==> config.mk <==
export PLATFORM = ihp-sg13g2
export DESIGN_NAME = bcd_add_sequencer_flat
export DESIGN_NICKNAME = d
export VERILOG_FILES = /design/src/rtl/bcd_add_sequencer_if.sv /design/src/rtl/bcd_add_sequencer.sv /design/src/flat_wrapper.sv
export SDC_FILE = /design/constraint.sdc
export NUM_CORES = 1
export LEC_CHECK = 0
export BUFFER_PORTS_ARGS = -buffer_cell sg13g2_buf_2
export CORE_UTILIZATION = 44
export DETAILED_ROUTE_END_ITERATION = 10
export PLACE_DENSITY = 0.71
export SLEW_MARGIN = 20
export SYNTH_ARGS = -nofsm -noshare
export SYNTH_HDL_FRONTEND = slang
export SYNTH_SLANG_ARGS = --single-unit
==> constraint.sdc <==
create_clock -name clk -period 3.9 [get_ports clk]
set_clock_uncertainty 0.05 [all_clocks]
set_input_delay 0.78 -clock clk [delete_from_list [all_inputs] [get_ports clk]]
set_output_delay 0.78 -clock clk [all_outputs]
set_load 0.01 [all_outputs]
==> src/rtl/bcd_add_sequencer_if.sv <==
// Operand/result bundle between the requester (master) and the BCD add sequencer (slave).
// start/op_a/op_b flow toward the sequencer; status and the registered sum flow back.
interface bcd_add_sequencer_if #(
  parameter int NUM_PAIRS = 4
);
  logic                   start;
  logic [8*NUM_PAIRS-1:0] op_a;
  logic [8*NUM_PAIRS-1:0] op_b;
  logic                   busy;
  logic                   done;
  logic [8*NUM_PAIRS-1:0] result;
  logic                   overflow;
  logic                   invalid;

  modport master (
    output start, op_a, op_b,
    input  busy, done, result, overflow, invalid
  );

  modport slave (
    input  start, op_a, op_b,
    output busy, done, result, overflow, invalid
  );
endinterface

==> src/rtl/bcd_add_sequencer.sv <==
// Multi-digit packed-BCD adder processing one two-digit pair per cycle, LS pair first.
// Done pulses NUM_PAIRS+1 cycles after start (1 cycle for bad digits); start is ignored while not idle.
module bcd_add2 (
  input  logic [7:0] a,
  input  logic [7:0] b,
  output logic [7:0] sum,
  output logic       carry
);
  logic [4:0] lo_raw;
  logic [4:0] hi_raw;
  logic       lo_c;

  // Adding 6 modulo 16 folds a decimal digit sum of 10..19 back into 0..9.
  assign lo_raw   = {1'b0, a[3:0]} + {1'b0, b[3:0]};
  assign lo_c     = (lo_raw > 5'd9);
  assign sum[3:0] = lo_c ? (lo_raw[3:0] + 4'd6) : lo_raw[3:0];
  assign hi_raw   = {1'b0, a[7:4]} + {1'b0, b[7:4]} + {4'b0000, lo_c};
  assign carry    = (hi_raw > 5'd9);
  assign sum[7:4] = carry ? (hi_raw[3:0] + 4'd6) : hi_raw[3:0];
endmodule

module bcd_add_sequencer #(
  parameter int NUM_PAIRS = 4
) (
  input  logic               clk,
  input  logic               rst,
  bcd_add_sequencer_if.slave bus
);
  localparam int W     = 8 * NUM_PAIRS;
  localparam int IDX_W = (NUM_PAIRS > 1) ? $clog2(NUM_PAIRS) : 1;

  typedef enum logic [1:0] {IDLE, ADD, DONE} state_t;

  state_t           state;
  logic [W-1:0]     a_reg;
  logic [W-1:0]     b_reg;
  logic [IDX_W-1:0] idx;
  logic             carry_reg;
  logic [IDX_W+2:0] base;
  logic [7:0]       pair_a;
  logic [7:0]       pair_b;
  logic [7:0]       s1;
  logic [7:0]       s2;
  logic             c1;
  logic             c2;
  logic             operand_bad;
  logic             last_pair;

  assign base      = {idx, 3'b000};
  assign pair_a    = a_reg[base +: 8];
  assign pair_b    = b_reg[base +: 8];
  assign last_pair = (idx == IDX_W'(NUM_PAIRS - 1));

  bcd_add2 u_add_ab  (.a(pair_a), .b(pair_b),              .sum(s1), .carry(c1));
  bcd_add2 u_add_cin (.a(s1),     .b({7'b0000000, carry_reg}), .sum(s2), .carry(c2));

  always_comb begin
    operand_bad = 1'b0;
    for (int i = 0; i < 2 * NUM_PAIRS; i++) begin
      if ((bus.op_a[4*i +: 4] > 4'd9) || (bus.op_b[4*i +: 4] > 4'd9)) begin
        operand_bad = 1'b1;
      end
    end
  end

  always_ff @(posedge clk or posedge rst) begin
    if (rst) begin
      state        <= IDLE;
      a_reg        <= '0;
      b_reg        <= '0;
      idx          <= '0;
      carry_reg    <= 1'b0;
      bus.busy     <= 1'b0;
      bus.done     <= 1'b0;
      bus.result   <= '0;
      bus.overflow <= 1'b0;
      bus.invalid  <= 1'b0;
    end else begin
      case (state)
        IDLE: begin
          bus.done <= 1'b0;
          if (bus.start) begin
            a_reg        <= bus.op_a;
            b_reg        <= bus.op_b;
            idx          <= '0;
            carry_reg    <= 1'b0;
            bus.result   <= '0;
            bus.overflow <= 1'b0;
            if (operand_bad) begin
              bus.invalid <= 1'b1;
              bus.done    <= 1'b1;
              state       <= DONE;
            end else begin
              bus.invalid <= 1'b0;
              bus.busy    <= 1'b1;
              state       <= ADD;
            end
          end
        end
        ADD: begin
          bus.result[base +: 8] <= s2;
          carry_reg             <= c1 | c2;
          idx                   <= idx + 1'b1;
          if (last_pair) begin
            bus.overflow <= c1 | c2;
            bus.busy     <= 1'b0;
            bus.done     <= 1'b1;
            state        <= DONE;
          end
        end
        DONE: begin
          bus.done <= 1'b0;
          state    <= IDLE;
        end
        default: begin
          bus.busy <= 1'b0;
          bus.done <= 1'b0;
          state    <= IDLE;
        end
      endcase
    end
  end
endmodule

==> src/flat_wrapper.sv <==
// flat-port wrapper written by rule: the top's interface ports become plain ports
module bcd_add_sequencer_flat 
#(
  parameter int NUM_PAIRS = 4
)
  (clk, rst, bus_start, bus_op_a, bus_op_b, bus_busy, bus_done, bus_result, bus_overflow, bus_invalid);
  bcd_add_sequencer_if #(.NUM_PAIRS(NUM_PAIRS)) bus_i ();
  input  logic clk;
  input  logic rst;
  input wire logic [$bits(bus_i.start)-1:0] bus_start;
  input wire logic [$bits(bus_i.op_a)-1:0] bus_op_a;
  input wire logic [$bits(bus_i.op_b)-1:0] bus_op_b;
  output wire logic [$bits(bus_i.busy)-1:0] bus_busy;
  output wire logic [$bits(bus_i.done)-1:0] bus_done;
  output wire logic [$bits(bus_i.result)-1:0] bus_result;
  output wire logic [$bits(bus_i.overflow)-1:0] bus_overflow;
  output wire logic [$bits(bus_i.invalid)-1:0] bus_invalid;
  assign bus_i.start = bus_start;
  assign bus_i.op_a = bus_op_a;
  assign bus_i.op_b = bus_op_b;
  assign bus_busy = bus_i.busy;
  assign bus_done = bus_i.done;
  assign bus_result = bus_i.result;
  assign bus_overflow = bus_i.overflow;
  assign bus_invalid = bus_i.invalid;
  bcd_add_sequencer #(.NUM_PAIRS(NUM_PAIRS)) u_core (.clk(clk), .rst(rst), .bus(bus_i));
endmodule
==> summary.txt, run 1 <==
Worst path slowest cell - a221oi_1
Post-Synthesis Cells - 508
CP Launch Type - register
Combinational fraction of design power - 0.195
Most used cell, CP - mux2_1
Switching power - 707 uW
Outcome - finished, violations left
Rel. slew slack - 0.813
Top Ports - 103
TNS Setup - 0 ns
Final max-slew violation count - 0
Cell count after placement - 616
Num CTS Buffers - 17
CP Buf/Inv Count - 3
Share of cells above drive strength 1 - 0.191
TritonCTS Sinks - 105
Worst-Skew Late Latency - 0.30 ns
Pin count of the biggest net entering global routing - 17
Final Cycle Share - 0.892
Cell area power density - 267 nW/um2
Post-layout nets - 702
Antenna cells - 0
Setup violators final - 0
Worst path max stage delay - 0.40 ns
RSZ-0062 raised after global routing - false
Initial antenna violation count - 0
Synth Warn # - 1
Critical Path AT - 3.61 ns
Pre-CTS setup slack - 0.458 ns
Core Area - 22400 um2
Placer Congestion - 0.549
Via-to-Cell Ratio - 6.70
Area of the mapped netlist - 10200 um2
Fin crit period - 3.48 ns
TritonCTS clock tree - done
Worst-path clk slew - 0.03 ns
Clock root cell - buf_8
Synth Register Bits - 105
Main synth FF type - dfrbpq_1
Worst ir drop on vdd - 4.00 mV
Fill cells - 1201
Port bufs - 102
Endpoints failing hold - 0
Clock network fraction of design power - 0.296
CTS resizes - 0
Part of the power in registers - 0.508
Mapped Nets - 575
Failing checks - fanout limit
Metal2 Use GR - 0.185
Postcts setup bufs - 0
Via count of the first global-routing pass - 4622
Final worst slack - 0.420 ns
Cell-internal power - 2.44 mW
Worst-Margin Slew - 0.469 ns
Max-fanout violation count - 1
DR pass1 iterations - 4
Vias - 4291
Worst Path Required - 4.03 ns
Critical Path End Type - register
Final std cells w/o fill - 640
DP Wirelength - 15.7 mm
Metal3 track demand over resource - 0.125
# hold bufs at CTS - 0
Total wire length - 19.7 mm
Starting Density - 0.456
Sequential share of the synthesized area - 0.503
Post-Syn Area per Cell - 20.1 um2
Final ANT Viol Nets - 0
Max capacitance violation total - 0
WL per Instance - 30.7 um
Area delta synth->final - 15.5%
Gr busiest metal - Metal2
Row count - 39
CP Class - reg2reg
H-tree depth - 4
Die area - 35100 um2
Worst path cell trace - buf_1, buf_1, mux4_1, xor2_1, mux2_1, mux2_1, a221oi_1, o21ai_1, buf_1, xnor2_1, a221oi_1, mux2_1, o21ai_1, mux2_1
First-pass GRT wire length - 31.2 mm
Starting DRT DRC Count - 232
Most common cell after layout, fill and taps aside - dfrbpq_1
# DRC - 0
Commonest non-fill, non-tap cells in the layout - 105 x dfrbpq_1, 102 x buf_2, 77 x mux2_1
Fmax - 287 MHz
Tap Count - 0
Total congestion overflow - 0
Top delay family on crit path - compound AO/OA/AOI/OAI gates
Gr usage total - 0.0760
Synth unique cells - 34
Die extent in y - 187 um
GR Layer Usage Metal4 - 0
Max Buffers Root-to-Sink - 2
Critical-path maximum fanout - 8
Sw Share - 0.224
LEAKAGE - 749 nW
DIE WIDTH - 187 um
Hold Path Class - reg2reg
==> path summary, 6_finish.rpt <==
check | start | endpoint | slack, ns | cells past startpoint
worst min register to register | u_core.bus.result[12]$_DFFE_PP0P_ | u_core.bus.result[12]$_DFFE_PP0P_ | 0.23 | 2
max in group asynchronous | rst | u_core.a_reg[29]$_DFFE_PP0P_ | 2.27 | 5
worst max-delay path | u_core.idx[0]$_DFFE_PP0P_ | u_core.bus.result[30]$_DFFE_PP0P_ | 0.42 | 14
min in group asynchronous | rst | u_core.a_reg[8]$_DFFE_PP0P_ | 0.76 | 2
worst min-delay path | u_core.bus.result[12]$_DFFE_PP0P_ | u_core.bus.result[12]$_DFFE_PP0P_ | 0.23 | 2
worst max register to register | u_core.idx[0]$_DFFE_PP0P_ | u_core.bus.result[30]$_DFFE_PP0P_ | 0.42 | 14
==> final cells by class <==
class / count / area, um2 / area share
repair buffers: 145 / 1240 / 0.105
inverters: 9 / 49.0 / 0.00415
flip-flops and latches: 105 / 5140 / 0.436
clock buffers: 17 / 749 / 0.0635
clock inverters: 7 / 38.1 / 0.00323
multi-input cells: 357 / 4590 / 0.389
==> cells by family after synthesis <==
logic type	synth area share
xor+xnor	0.0256
buf+inv	0.0481
simple gates	0.127
flops	0.503
compound gates	0.100
mux	0.196
==> power groups by stage <==
| stage | Clock [mW] | Combinational, mW | Sequential, mW |
|---|---|---|---|
| after floorplan | 0 | 0.495 | 1.60 |
| after detailed placement | 0 | 0.606 | 1.61 |
| after CTS | 0.949 | 0.611 | 1.60 |
| final | 0.932 | 0.615 | 1.60 |
| after global placement | 0 | 0.587 | 1.61 |
| after global routing | 0.989 | 0.681 | 1.61 |
==> cell usage after synthesis, types with 9 or more instances <==
library cell / n / area share
o21ai_1: 63 / 0.056
inv_1: 9 / 0.0048
nand2_1: 39 / 0.028
nand3_1: 23 / 0.020
dfrbpq_1: 105 / 0.50
a21oi_1: 14 / 0.012
buf_1: 26 / 0.018
xnor2_1: 14 / 0.020
mux4_1: 16 / 0.060
nor2_1: 18 / 0.013
and2_1: 22 / 0.020
a221oi_1: 10 / 0.014
mux2_1: 77 / 0.14
==> per-stage QoR <==
step / power (mW) / util / hold WS [ns] / cell area, um2
2_1_floorplan: 2.10 / - / 0.238 / 10200
3_3_place_gp: 2.20 / 0.491 / 0.221 / 11000
3_5_place_dp: 2.22 / 0.491 / 0.226 / 11000
4_1_cts: 3.16 / 0.526 / 0.235 / 11800
5_1_grt: 3.28 / 0.526 / 0.242 / 11800
6_report: 3.15 / 0.526 / 0.233 / 11800
==> routing by layer <==
layer	vias to the layer above	wire length, um	part of all wire
Metal4	0	359	0.018
Metal5	-	0	0
Metal2	2024	10100	0.52
Metal3	72	9180	0.47
Metal1	2195	-	-
==> worst register-to-register path, delay by kind of cell, from the launching register on <==
kind | cells | stage delay, ns
XOR/XNOR | 2 | 0.26
buffers and inverters | 3 | 0.61
multiplexers | 5 | 0.93
flip-flops | 1 | 0.27
AO/OA/AOI/OAI | 4 | 1.24
Note: power is estimated with default switching activity, not from simulation.
==> inputs of run 2 (changes only) <==
CORE_MARGIN = 20   (was default)
==> run 2 against run 1 <==
Against the previous run: the run still ends with fanout limit unresolved; non-clock buffer count is the same; worst setup slack improved by 0.088 ns; worst hold slack worse by 0.0018 ns; clock-buffer cell count unchanged; sequential power about the same; flip-flop and latch count unchanged; utilization unchanged; sequential share of layout area did not move; critical path type unchanged; critical endpoint unchanged; largest power group unchanged.
==> summary.txt, run 2 (synthesis gave the netlist of run 1 again) <==
CTS resizes - 0 (unchanged)
Worst path slowest cell - a221oi_1 (unchanged)
Most common cell after layout, fill and taps aside - dfrbpq_1 (unchanged)
Endpoints failing hold - 0 (unchanged)
Rel. slew slack - 0.813 (about the same)
Hold depth - 2 (unchanged)
TNS Setup - 0 ns (unchanged)
Critical Path End Type - register (unchanged)
Tap Count - 0 (unchanged)
Most used cell, CP - mux2_1 (unchanged)
Top delay family on crit path - compound AO/OA/AOI/OAI gates (unchanged)
Critical Path AT - 3.52 ns (was 3.61 ns)
Via count of the first global-routing pass - 4572 (was 4622)
# hold bufs at CTS - 0 (unchanged)
TritonCTS clock tree - done (unchanged)
Reg2Reg Depth - 12 (was 14)
Critical-path maximum fanout - 8 (unchanged)
Initial antenna violation count - 0 (unchanged)
Final max-slew violation count - 0 (unchanged)
Clock root cell - buf_8 (unchanged)
TritonCTS Sinks - 105 (unchanged)
Power, Total - 3.14 mW (was 3.15 mW)
Hold Path Class - reg2reg (unchanged)
Core Area - 22400 um2 (unchanged)
Total wire length - 19.9 mm (was 19.7 mm)
Antenna cells - 0 (unchanged)
Vias - 4190 (was 4291)
Setup violators final - 0 (unchanged)
Worst path cell trace - buf_1, mux4_1, xnor2_1, mux2_1, a221oi_1, o21ai_1, buf_1, xnor2_1, a221oi_1, mux2_1, o21ai_1, mux2_1 (was buf_1, buf_1, mux4_1, xor2_1, mux2_1, mux2_1, a221oi_1, o21ai_1, buf_1, xnor2_1, a221oi_1, mux2_1, o21ai_1, mux2_1)
DIE WIDTH - 192 um (was 187 um)
CP Depth - 12 (was 14)
CP Buf/Inv Count - 2 (was 3)
CP Launch Type - register (unchanged)
Worst-Skew Late Latency - 0.30 ns (about the same)
Final ANT Viol Nets - 0 (unchanged)
Starting Density - 0.456 (unchanged)
Worst path max stage delay - 0.41 ns (was 0.40 ns)
Area delta synth->final - 15.5% (unchanged)
Fin crit period - 3.39 ns (was 3.48 ns)
WL per Instance - 31.0 um (was 30.7 um)
Gr usage total - 0.0740 (was 0.0760)
Starting DRT DRC Count - 240 (was 232)
Commonest non-fill, non-tap cells in the layout - 105 x dfrbpq_1, 102 x buf_2, 77 x mux2_1 (unchanged)
Max-fanout violation count - 1 (unchanged)
Failing checks - fanout limit (unchanged)
Share of cells above drive strength 1 - 0.191 (unchanged)
Num CTS Buffers - 17 (unchanged)
Row count - 39 (unchanged)
Worst Path Required - 4.03 ns (about the same)
Max Buffers Root-to-Sink - 2 (unchanged)
CP Class - reg2reg (unchanged)
Post-layout nets - 702 (unchanged)
Worst-path clk slew - 0.03 ns (about the same)
H-tree depth - 4 (unchanged)
Pin count of the biggest net entering global routing - 17 (unchanged)
Cell area power density - 266 nW/um2 (was 267 nW/um2)
Final core occ - 0.526 (unchanged)
LEAKAGE - 745 nW (was 749 nW)
RSZ-0062 raised after global routing - false (unchanged)
Outcome - finished, violations left (unchanged)
Worst ir drop on vdd - 10.2 mV (was 4.00 mV)
Total congestion overflow - 0 (unchanged)
Die area - 37000 um2 (was 35100 um2)
Worst-Margin Slew - 0.470 ns (was 0.469 ns)
DP Wirelength - 16.2 mm (was 15.7 mm)
First-pass GRT wire length - 30.9 mm (was 31.2 mm)
Fmax - 295 MHz (was 287 MHz)
Placer Congestion - 0.544 (was 0.549)
DR pass1 iterations - 4 (unchanged)
Top Ports - 103 (unchanged)
Die extent in y - 192 um (was 187 um)
Port bufs - 102 (unchanged)
Via-to-Cell Ratio - 6.55 (was 6.70)
# DRC - 0 (unchanged)
Final Cycle Share - 0.870 (was 0.892)
Postcts setup bufs - 0 (unchanged)
Max capacitance violation total - 0 (unchanged)
run 2: worst paths after layout:
path / from / slack (ns) / end
worst min-delay path: u_core.bus.result[8]$_DFFE_PP0P_ / 0.23 / u_core.bus.result[8]$_DFFE_PP0P_
min in group asynchronous: rst / 0.74 / u_core.b_reg[0]$_DFFE_PP0P_
worst min register to register: u_core.bus.result[8]$_DFFE_PP0P_ / 0.23 / u_core.bus.result[8]$_DFFE_PP0P_
max in group asynchronous: rst / 2.11 / u_core.a_reg[31]$_DFFE_PP0P_
worst max-delay path: u_core.idx[1]$_DFFE_PP0P_ / 0.51 / u_core.bus.result[30]$_DFFE_PP0P_
worst max register to register: u_core.idx[1]$_DFFE_PP0P_ / 0.51 / u_core.bus.result[30]$_DFFE_PP0P_
run 2: tightest hold or removal path: cells and delay by family (launching register included):
| family | cells | cell delay [ns] |
|---|---|---|
| and+or+nand+nor | 1 | 0.04 |
| DFF | 1 | 0.18 |
| AOI/OAI and AO/OA | 1 | 0.04 |
run 2: report_power, final:
part | switching (mW) | total [mW] | internal (mW)
Clock | 0.303 | 0.922 | 0.619
Combinational | 0.352 | 0.612 | 0.260
Sequential | 0.0394 | 1.60 | 1.56
Total | 0.694 | 3.14 | 2.44
run 2: layout make-up:
cell class / count / area (um2)
Fill cell: 1225 / 10600
Multi-Input combinational cell: 357 / 4590
Clock inverter: 7 / 38.1
Timing Repair Buffer: 145 / 1240
Clock buffer: 17 / 749
Sequential cell: 105 / 5140
Inverter: 9 / 49.0
run 2: stage by stage:
stage / setup slack (ns) / cell area, um2 / cells / hold slack (ns)
after floorplan: 1.06 / 10200 / 508 / 0.238
after global placement: 0.724 / 11000 / 616 / 0.222
after detailed placement: 0.493 / 11000 / 616 / 0.226
after CTS: 0.498 / 11800 / 640 / 0.234
after global routing: 0.188 / 11800 / 640 / 0.260
final: 0.507 / 11800 / 640 / 0.231
run 2: layer usage:
metal | global-route usage | up-vias | wire length, um
Metal1 | - | 2196 | -
Metal2 | 0.177 | 1924 | 10100
Metal3 | 0.124 | 70 | 9380
Metal4 | 0 | 0 | 367
Metal5 | 0 | - | 0
